File: src/rtl/bo_share_arbiter_pkg.sv
// bo_share_arbiter_pkg: FSM state codes and index helpers shared by the arbiter files
package bo_share_arbiter_pkg;

    typedef enum logic [1:0] {
        S_IDLE  = 2'd0,
        S_START = 2'd1,
        S_WAIT  = 2'd2,
        S_ACK   = 2'd3
    } state_t;

    localparam int MAX_REQ = 8;

    function automatic logic [MAX_REQ-1:0] onehot(input int i);
        return MAX_REQ'(1) << i;
    endfunction

    // modulo add for a + b < 2n, explicit so non-power-of-two counts wrap correctly
    function automatic int wrap_add(input int a, input int b, input int n);
        return (a + b >= n) ? a + b - n : a + b;
    endfunction

endpackage

File: src/rtl/bo_share_arbiter_rr_priority_pick.sv
// rr_priority_pick: combinational rotating priority encoder, first request at or after ptr wins
module rr_priority_pick
    import bo_share_arbiter_pkg::*;
#(
    parameter int N_REQ = 4,
    localparam int PW = $clog2(N_REQ)
) (
    input  logic [N_REQ-1:0] req,
    input  logic [PW-1:0]    ptr,
    output logic             any,
    output logic [PW-1:0]    sel
);

    logic [PW-1:0] idx;

    // scan from the farthest offset back toward ptr so the nearest requester is written last
    always_comb begin
        any = 1'b0;
        sel = '0;
        idx = '0;
        for (int k = N_REQ - 1; k >= 0; k--) begin
            idx = PW'(wrap_add(int'(ptr), k, N_REQ));
            if (req[idx]) begin
                any = 1'b1;
                sel = idx;
            end
        end
    end

endmodule

File: src/rtl/bo_share_arbiter.sv
// bo_share_arbiter: round-robin sharing of one start/done datapath; optional WAIT timeout via BO_ARB_TIMEOUT_EN
module bo_share_arbiter
    import bo_share_arbiter_pkg::*;
#(
    parameter int N_REQ  = 4,
    parameter int DATA_W = 8,
    parameter int TO_CYC = 64
) (
    input  logic                    clk,
    input  logic                    rst,
    input  logic [N_REQ-1:0]        req,
    input  logic [N_REQ*DATA_W-1:0] x_in,
    output logic [N_REQ-1:0]        gnt,
    output logic [N_REQ-1:0]        ack,
    output logic [DATA_W-1:0]       result,
    output logic [DATA_W-1:0]       dp_x,
    output logic                    dp_w,
    input  logic                    dp_done,
    input  logic [DATA_W-1:0]       dp_result,
    output logic                    busy,
    output logic                    err
);

    localparam int PW = $clog2(N_REQ);

    state_t        state, state_n;
    logic [PW-1:0] ptr, sel, pick;
    logic          any, tmo;

    rr_priority_pick #(.N_REQ(N_REQ)) u_pick (
        .req(req),
        .ptr(ptr),
        .any(any),
        .sel(pick)
    );

`ifdef BO_ARB_TIMEOUT_EN
    localparam int CW = $clog2(TO_CYC + 1);

    logic [CW-1:0] cnt;

    // WAIT cycle counter; the last allowed WAIT cycle is the one holding TO_CYC-1
    always_ff @(posedge clk) begin
        if (rst)
            cnt <= '0;
        else if (state == S_START)
            cnt <= '0;
        else if (state == S_WAIT)
            cnt <= cnt + 1'b1;
    end

    assign tmo = (state == S_WAIT) && !dp_done && (cnt == CW'(TO_CYC - 1));
`else
    assign tmo = (TO_CYC < 0);
`endif

    assign busy = (state != S_IDLE);

    // state register
    always_ff @(posedge clk) begin
        if (rst)
            state <= S_IDLE;
        else
            state <= state_n;
    end

    // next-state: one step per clock, dp_done wins over a simultaneous timeout
    always_comb begin
        state_n = state;
        case (state)
            S_IDLE:  state_n = any ? S_START : S_IDLE;
            S_START: state_n = S_WAIT;
            S_WAIT:  state_n = (dp_done || tmo) ? S_ACK : S_WAIT;
            S_ACK:   state_n = S_IDLE;
            default: state_n = S_IDLE;
        endcase
    end

    // registered outputs: grant/operand latch on arbitration, result capture, single-cycle pulses
    always_ff @(posedge clk) begin
        if (rst) begin
            ptr    <= '0;
            sel    <= '0;
            gnt    <= '0;
            ack    <= '0;
            result <= '0;
            dp_x   <= '0;
            dp_w   <= 1'b0;
            err    <= 1'b0;
        end else begin
            dp_w <= 1'b0;
            ack  <= '0;
            err  <= 1'b0;
            case (state)
                S_IDLE: if (any) begin
                    sel  <= pick;
                    gnt  <= N_REQ'(onehot(int'(pick)));
                    dp_x <= x_in[pick*DATA_W +: DATA_W];
                    dp_w <= 1'b1;
                end
                S_WAIT: if (dp_done) begin
                    result <= dp_result;
                    ack    <= gnt;
                end else if (tmo) begin
                    result <= '0;
                    ack    <= gnt;
                    err    <= 1'b1;
                end
                S_ACK: begin
                    gnt <= '0;
                    ptr <= PW'(wrap_add(int'(sel), 1, N_REQ));
                end
                default: ;
            endcase
        end
    end

endmodule
File: config.mk
export PLATFORM = ihp-sg13g2
export DESIGN_NAME = bo_share_arbiter
export DESIGN_NICKNAME = d
export VERILOG_FILES = /design/src/rtl/bo_share_arbiter_pkg.sv /design/src/rtl/bo_share_arbiter_rr_priority_pick.sv /design/src/rtl/bo_share_arbiter.sv
export SDC_FILE = /design/constraint.sdc
export NUM_CORES = 1
export LEC_CHECK = 0
export ABC_AREA = 0
export ABC_CLOCK_PERIOD_IN_PS = 1300
export BUFFER_PORTS_ARGS = -buffer_cell sg13g2_buf_4
export CORE_ASPECT_RATIO = 1.5
export CORE_MARGIN = 20
export CORE_UTILIZATION = 50
export DETAILED_ROUTE_END_ITERATION = 7
export PLACE_DENSITY = 0.79
export RECOVER_POWER = 25
export SKIP_LAST_GASP = 1
export SLEW_MARGIN = 20
export SYNTH_ARGS = -nofsm -noshare
export SYNTH_HDL_FRONTEND = slang
export SYNTH_SLANG_ARGS = --single-unit
File: constraint.sdc
create_clock -name clk -period 1.3 [get_ports clk]
set_input_delay 0.065 -clock clk [delete_from_list [all_inputs] [get_ports clk]]
set_output_delay 0.065 -clock clk [all_outputs]
set_load 0.05 [all_outputs]
==> results of run 1 <==
-- layout make-up --
| class | instances | area, um^2 | share of cell area, % |
|---|---|---|---|
| Tie cell | 32 | 232 | 5.13 |
| Sequential cell | 31 | 1520 | 33.6 |
| Timing Repair Buffer | 90 | 1090 | 24.0 |
| Multi-Input combinational cell | 150 | 1430 | 31.5 |
| Clock inverter | 1 | 5.44 | 0.120 |
| Clock buffer | 9 | 131 | 2.89 |
| Inverter | 23 | 125 | 2.77 |
-- per-stage QoR --
step	std cells	hold slack [ns]
floorplan	250	0.171
global placement	325	0.224
detailed placement	325	0.225
CTS	336	0.0125
global route	336	0.00726
finish	336	0.0199
-- how the worst max path moves through the flow --
stage / startpoint / to / slack, ns
6_report: ptr[0]$_SDFFE_PP0P_ / dp_x[3]$_SDFFE_PP0P_ / 0.15
5_1_grt: ptr[1]$_SDFFE_PP0P_ / dp_x[7]$_SDFFE_PP0P_ / 0.06
4_1_cts: ptr[0]$_SDFFE_PP0P_ / dp_x[3]$_SDFFE_PP0P_ / 0.15
3_5_place_dp: ptr[0]$_SDFFE_PP0P_ / dp_x[3]$_SDFFE_PP0P_ / 0.16
3_3_place_gp: ptr[0]$_SDFFE_PP0P_ / dp_x[3]$_SDFFE_PP0P_ / 0.16
2_1_floorplan: state[0]$_SDFF_PP0_ / dp_x[6]$_SDFFE_PP0P_ / 0.16
-- sequential cells by signal, summed over array words and instances (netlist names) --
register	cells
sel	2
dp_w	1
ptr	2
result	8
state	2
ack	4
gnt	4
dp_x	8
-- logic make-up after synthesis --
group | share of synthesized area [%]
flip-flops | 47.1
AO/OA/AOI/OAI | 15.1
XOR/XNOR | 0.900
other | 0.450
buffers and inverters | 8.22
AND/OR/NAND/NOR | 28.2
-- where the power goes --
part | switching (mW) | internal, mW
Combinational | 0.365 | 0.231
Sequential | 0.0421 | 1.43
Clock | 0.212 | 0.255
-- synthesized netlist by cell type --
library cell,count
a21oi_1,36
dfrbpq_1,31
inv_1,23
nand2_1,23
nand3_1,22
and3_1,16
o21ai_1,16
nor2_1,10
and2_1,5
buf_1,5
buf_2,5
nor2b_1,5
buf_4,4
nand3b_1,3
or2_1,3
nor3_1,2
nor4_2,2
or4_1,2
xnor2_1,2
a221oi_1,1
nand2b_1,1
or3_1,1
tiehi,1
tielo,1
-- per-layer routing --
| metal | up-vias | share of wire, % |
|---|---|---|
| Metal3 | 19 | 43 |
| Metal5 | - | 0.10 |
| Metal4 | 2 | 1.1 |
| Metal1 | 962 | - |
| Metal2 | 708 | 56 |
-- timing repair --
action / 4_1_cts / 5_1_grt
hold buffers: 1 / 0
resized for setup: 0 / 0
endpoints found under the hold margin: 3 / 0
-- worst min-delay path, cell delays in order --
cell and delay, ns:
buf_4 0.06, nand2_1 0.03, a21oi_1 0.05
==> results_dict.tcl, run 1 <==
set metrics [dict create \
    grt_busiest_layer "Metal2" \
    critPathLaunchType "register" \
    dieArea_um2 14600 \
    drive_gt1_share_pct 20.8 \
    syn-cell-area_um2 3220 \
    grtUsagemetal3_pct 10.7 \
    n_fill_cell 309 \
    port-buffer-count 72 \
    ys_ff_latch 31 \
    leakagePower_nw 128 \
    fin_crit_sh_pct 88.6 \
    yosysWarnings 1 \
    n_tap_cell 0 \
    dpl.hpwl_um 5940 \
    setup_violations 0 \
    tightest_slew_ns 0.337 \
    coreArea_um2 6170 \
    fin_ws_ns 0.148 \
    die_w_um 106 \
    max_freq_mhz 868 \
    area_delta_synth_final_pct 40.3 \
    rsz0062_at_grt "false" \
    r2r_slack_ns 0.15 \
    synth_top_area_share_pct 47.1 \
    syn_avg_cell_area_um2 14.7 \
    netlist_instances 220 \
    hold_depth 3 \
    globalplace.congestion 0.560 \
    cts_tree "built" \
    critPathKind "reg2reg" \
    clk_pin_slew_worst_paths_ns 0.04 \
    ios 74 \
    antenna_left 0 \
    fanout_violations 0 \
    crit_buf_inv 1 \
    cts.sinks 31 \
    cts_buffer_depth 2 \
    grt_start_max_net_pins 9 \
    final_core_util_pct 73.3 \
    hold_path_class "in2reg" \
    initial_core_util_pct 52.3 \
    via_per_inst 5.03 \
    cts_root_buf "buf_4" \
    yosysTopAreaCell "dfrbpq_1" \
    crit_chain "nor2b_1, or4_1, buf_1, and3_1, o21ai_1, nand3_1" \
    relSlewSlack_pct 86.6 \
    drt_wl_total_um 6950 \
    worstReg2RegStart "ptr[0]$_SDFFE_PP0P_" \
    design_area_um2 4520 \
    vias 1691 \
    critPathCaptureType "register" \
    whs_endpoint "result[1]$_SDFFE_PP0P_" \
    wl_metal3_um 3000 \
    p_per_area_nw_per_um2 561 \
    synthTopCellsByArea "dfrbpq_1, a21oi_1, and3_1" \
    use_metal4_pct 0 \
    synth.distinct_cells 24 \
    drt_drc_violations_left 0 \
    htreeDepth 3 \
    crit_slowest_cell "or4_1" \
    final_common_cell "buf_4" \
    clock_skew_ns 0.00486 \
    period_minus_slack_ns 1.15 \
    cap_violations 0 \
    numCtsBuffers 9 \
    cpLargestDelayFamily "simple AND/OR/NAND/NOR gates" \
    postCtsSetupBuffers 0 \
    rr_worst_depth 6 \
    cp.depth 6 \
    slew_viol_final 0 \
    min-delay-start "dp_result[1]" \
    dr_wl_metal4_um 75 \
    placementRows 25 \
    fin_nets 384 \
    dp_worst_setup_slack_ns 0.157 \
    wire_per_inst_um 20.7 \
    crit_required_ns 1.39 \
    antenna_found_initial 0 \
    drt_iter0_markers 101 \
    rr_endpoint "dp_x[3]$_SDFFE_PP0P_" \
    p_total_mw 2.54 \
    clkLatencyLatePin_ns 0.21 \
    ys_seq_area_share_pct 47.1 \
    drt-metal2-wl_um 3870 \
    diodes 0 \
    outcome "complete, no violations" \
    place_area_um2 4470 \
    final_cell_mix "buf_4, a21oi_1, dfrbpq_1, tiehi, buf_1" \
    globalRouteTotalUtil_pct 7.01 \
    first_pass_iters 4 \
    crit_arrival_ns 1.24 \
    first_global_vias 1763 \
    fin_setup_tns_ns 0 \
    grt_util_metal2_pct 18.2 \
    final_hold_viol_count 0 \
    vdd_drop_max_mv 7.15 \
    grt_pass1_wl_um 11100 \
    fp.dieH_um 138 \
    slowest_delay_ns 0.26 \
    gr-total-overflow 0 \
    crit_path_max_fanout 8 \
]
Power figures use the tool's default switching activity.
==> inputs of run 2 (changes only) <==
--- a/config.mk
+++ b/config.mk
@@ -6,7 +6,7 @@
 export NUM_CORES = 1
 export LEC_CHECK = 0
 export ABC_AREA = 0
-export ABC_CLOCK_PERIOD_IN_PS = 1300
+export ABC_CLOCK_PERIOD_IN_PS = 1200
 export BUFFER_PORTS_ARGS = -buffer_cell sg13g2_buf_4
 export CORE_ASPECT_RATIO = 1.5
 export CORE_MARGIN = 20
==> constraint.sdc (replaced) <==
create_clock -name clk -period 1.2 [get_ports clk]
set_input_delay 0.06 -clock clk [delete_from_list [all_inputs] [get_ports clk]]
set_output_delay 0.06 -clock clk [all_outputs]
set_load 0.05 [all_outputs]
==> results_dict.tcl, run 2 (synthesized netlist as in run 1, its figures left out) <==
set metrics [dict create \
    cts_tree "built" \
    slowest_delay_ns 0.25 \
    p_per_area_nw_per_um2 602 \
    drive_gt1_share_pct 22.1 \
    globalRouteTotalUtil_pct 7.18 \
    worstReg2RegStart "ptr[1]$_SDFFE_PP0P_" \
    crit_path_max_fanout 8 \
    vdd_drop_max_mv 5.90 \
    period_minus_slack_ns 1.16 \
    setup_violations 0 \
    port-buffer-count 72 \
    fin_ws_ns 0.0409 \
    holdWs_ns 0.0150 \
    final_common_cell "buf_4" \
    final_cell_mix "buf_4, a21oi_1, tiehi, dfrbpq_1, buf_1" \
    leakagePower_nw 124 \
    antenna_left 0 \
    fanout_violations 0 \
    initial_core_util_pct 52.3 \
    critPathKind "reg2reg" \
    final_hold_viol_count 0 \
    critPathLaunchType "register" \
    startpoint "ptr[1]$_SDFFE_PP0P_" \
    via_per_inst 5.19 \
    max_freq_mhz 863 \
    cts_buffer_depth 2 \
    tightest_slew_ns 0.305 \
    hold_path_class "in2reg" \
    drt_drc_violations_left 0 \
    clock_skew_ns 0.00310 \
    outcome "complete, no violations" \
    p_total_mw 2.80 \
    dpl.hpwl_um 5990 \
    numCtsBuffers 9 \
    n_fill_cell 302 \
    diodes 0 \
    cts.sinks 31 \
    globalplace.congestion 0.576 \
    first_pass_iters 4 \
    cap_violations 0 \
    crit_required_ns 1.30 \
    vias 1787 \
    stdcell_count 344 \
    htreeDepth 3 \
    dp_worst_setup_slack_ns 0.0531 \
    slew_viol_final 0 \
    placementRows 25 \
    crit_chain "inv_1, or4_1, buf_1, buf_1, a21oi_1, o21ai_1, nand3_1" \
    grt_start_max_net_pins 9 \
    n_tap_cell 0 \
    drt_iter0_markers 119 \
    clk_pin_slew_worst_paths_ns 0.04 \
    fin_nets 392 \
    critPathCaptureType "register" \
    ios 74 \
    crit_path_frequent_cell "buf_1" \
    relSlewSlack_pct 87.8 \
    top_regs "dp_x x8, result x8" \
    crit_arrival_ns 1.25 \
    wire_per_inst_um 21.5 \
    cts_root_buf "buf_4" \
    area_delta_synth_final_pct 44.2 \
    drt_wl_total_um 7400 \
    first_global_vias 1743 \
    dieArea_um2 14600 \
    antenna_found_initial 0 \
    min-delay-start "dp_result[1]" \
    fp.dieH_um 138 \
    gr-total-overflow 0 \
    coreArea_um2 6170 \
    crit_slowest_cell "or4_1" \
    die_w_um 106 \
    fin_crit_sh_pct 96.6 \
    grt_pass1_wl_um 11300 \
    dp_cells 329 \
    clkLatencyLatePin_ns 0.21 \
]
run 2: where the power goes:
| part | switching (mW) | internal (mW) |
|---|---|---|
| Clock | 0.235 | 0.276 |
| Combinational | 0.406 | 0.282 |
| Sequential | 0.0465 | 1.55 |
| Total | 0.687 | 2.11 |
run 2: per-stage QoR:
| stage | util (%) | area (um^2) | setup TNS, ns |
|---|---|---|---|
| floorplan | - | 3440 | 0 |
| global placement | 73.3 | 4520 | 0 |
| detailed placement | 73.3 | 4520 | 0 |
| CTS | 75.8 | 4670 | 0 |
| global route | 75.4 | 4650 | -0.0251 |
| finish | 75.4 | 4650 | 0 |
run 2: routing by layer:
layer	GRT usage, %	vias up	routed length, um
Metal5	0	-	10
Metal4	0	4	127
Metal3	10.3	32	3090
Metal2	19.5	765	4170
Metal1	-	986	-
run 2: final cells by class:
type / count / area (um^2) / area share, %
Sequential cell: 31 / 1520 / 32.7
Multi-Input combinational cell: 150 / 1430 / 30.7
Timing Repair Buffer: 98 / 1210 / 26.0
Tie cell: 32 / 232 / 5.00
Clock buffer: 9 / 131 / 2.81
Inverter: 23 / 125 / 2.69
Clock inverter: 1 / 5.44 / 0.117
run 2: path summary, 6_finish.rpt:
kind / endpoint / slack (ns) / cells after the start
hold reg to reg: ack[0]$_SDFF_PP0_ / 0.29 / 1
setup / recovery: dp_x[7]$_SDFFE_PP0P_ / 0.04 / 7
setup reg to reg: dp_x[7]$_SDFFE_PP0P_ / 0.04 / 7
hold / removal: result[1]$_SDFFE_PP0P_ / 0.02 / 3
run 2: timing repair:
| action | in CTS | in global routing |
|---|---|---|
| hold buffers | 1 | 4 |
| gates resized for setup | 0 | 2 |
| setup buffers | 0 | 3 |
| hold endpoints to repair | 4 | 4 |
| endpoints found under the setup margin | 0 | 7 |
run 2: worst max-delay path: cells and delay by family, from the launching register on:
family	cells	cell delay, ns
buf+inv	3	0.33
simple gates	2	0.29
flops	1	0.23
compound gates	2	0.19
==> inputs of run 3 (changes only) <==
--- a/config.mk
+++ b/config.mk
@@ -12,7 +12,7 @@
 export CORE_MARGIN = 20
 export CORE_UTILIZATION = 50
 export DETAILED_ROUTE_END_ITERATION = 7
-export PLACE_DENSITY = 0.79
+export PLACE_DENSITY_LB_ADDON = 0.05
 export RECOVER_POWER = 25
 export SKIP_LAST_GASP = 1
 export SLEW_MARGIN = 20
==> results_dict.tcl, run 3 (synthesized netlist as in run 1, its figures left out) <==
set metrics [dict create \
    dieArea_um2 14600 \
    n_tap_cell 0 \
    rsz0062_at_grt "false" \
    fp.dieH_um 138 \
    clk_pin_slew_worst_paths_ns 0.04 \
    dr_wl_metal4_um 194 \
    fin_nets 393 \
    first_pass_iters 4 \
    clkLatencyLatePin_ns 0.21 \
    place_area_um2 4520 \
    setup_violations 0 \
    outcome "complete, no violations" \
    crit_path_max_fanout 7 \
    slew_viol_final 0 \
    cts.sinks 31 \
    grt_pass1_wl_um 11300 \
    initial_core_util_pct 52.3 \
    clock_skew_ns 0.00316 \
    globalplace.congestion 0.532 \
    final_common_cell "buf_4" \
    drt_iter0_markers 71 \
    hold_path_class "in2reg" \
    ios 74 \
    grt_start_max_net_pins 9 \
    vias 1786 \
    tightest_slew_ns 0.336 \
    cts_buffer_depth 2 \
    antenna_left 0 \
    crit_arrival_ns 1.23 \
    final_cell_mix "buf_4, a21oi_1, buf_1, tiehi, dfrbpq_1" \
    min-delay-start "dp_result[0]" \
    design_area_um2 4630 \
    first_global_vias 1698 \
    vdd_drop_max_mv 3.42 \
    period_minus_slack_ns 1.14 \
    top_regs "dp_x x8, result x8" \
    leakagePower_nw 123 \
    p_per_area_nw_per_um2 599 \
    cts_root_buf "buf_4" \
    fin_crit_sh_pct 94.9 \
    drt-metal2-wl_um 4340 \
    placementRows 25 \
    max_freq_mhz 878 \
    critPathKind "reg2reg" \
    final_hold_viol_count 0 \
    gr-total-overflow 0 \
    cts_tree "built" \
    htreeDepth 3 \
    relSlewSlack_pct 86.6 \
    fanout_violations 0 \
    stdcell_count 345 \
    dp_cells 330 \
    globalRouteTotalUtil_pct 7.15 \
    coreArea_um2 6170 \
    port-buffer-count 72 \
    p_total_mw 2.77 \
    wl_metal3_um 2820 \
    diodes 0 \
    dpl.hpwl_um 6200 \
    crit_required_ns 1.29 \
    antenna_found_initial 0 \
    worstReg2RegStart "ptr[0]$_SDFFE_PP0P_" \
    fin_setup_tns_ns 0 \
    critPathLaunchType "register" \
    drt_drc_violations_left 0 \
    numCtsBuffers 9 \
    drive_gt1_share_pct 22.6 \
    wire_per_inst_um 21.3 \
    cap_violations 0 \
    die_w_um 106 \
    via_per_inst 5.18 \
    startpoint "ptr[0]$_SDFFE_PP0P_" \
    drt_wl_total_um 7350 \
    area_delta_synth_final_pct 43.6 \
    critPathCaptureType "register" \
]
-- run 3: cell types whose count changed in the layout (fill, tap and decap cells not counted) --
cell / before / now
buf_1: 29 / 32
buf_2: 4 / 5
buf_4: 68 / 69
dlygate4sd3_1: 5 / 1
-- run 3: per-layer routing --
layer	global-route usage [%]	part of all wire [%]	vias up
Metal1	-	-	985
Metal2	20.0	59	764
Metal3	9.72	38	37
Metal4	0.0328	2.6	0
Metal5	0	0	-
-- run 3: report_power, final --
| group | internal [mW] | total (mW) | switching, mW |
|---|---|---|---|
| logic | 0.263 | 0.666 | 0.403 |
| registers | 1.55 | 1.60 | 0.0454 |
| clock network | 0.276 | 0.511 | 0.235 |
| total | 2.09 | 2.77 | 0.683 |
-- run 3: path summary, 6_finish.rpt --
path	endpoint	slack (ns)	cells after the start
worst max-delay path	dp_x[7]$_SDFFE_PP0P_	0.06	7
worst min-delay path	result[0]$_SDFFE_PP0P_	0.02	3
worst max register to register	dp_x[7]$_SDFFE_PP0P_	0.06	7
worst min register to register	ack[3]$_SDFF_PP0_	0.29	1
-- run 3: final cells by class --
type	count	area (um^2)
tie	32	232
clock buffer	9	131
multi-input combinational	150	1430
timing repair buffer	99	1190
fill	304	1540
inverter	23	125
sequential	31	1520
clock inverter	1	5.44
-- run 3: timing repair --
item / CTS / global route
hold buffers: 1 / 0
hold endpoints to repair: 3 / 0
gates resized for setup: 0 / 3
setup buffers: 0 / 4
setup endpoints to repair: 0 / 6
-- run 3: through the flow --
stage | hold slack, ns | setup slack, ns | utilization (%)
after floorplan | 0.166 | 0.0621 | -
after global placement | 0.217 | 0.0796 | 73.3
after detailed placement | 0.224 | 0.0259 | 73.3
after CTS | 0.00846 | 0.0173 | 75.8
after global routing | 0.00289 | 0.00504 | 75.0
final | 0.0155 | 0.0610 | 75.0
-- run 3: critical path: stages (launching register included) --
cell	delay, ns
dfrbpq_2	0.20
nor2b_1	0.05
or4_1	0.27
buf_8	0.12
buf_1	0.09
and3_1	0.09
o21ai_1	0.10
nand3_1	0.08
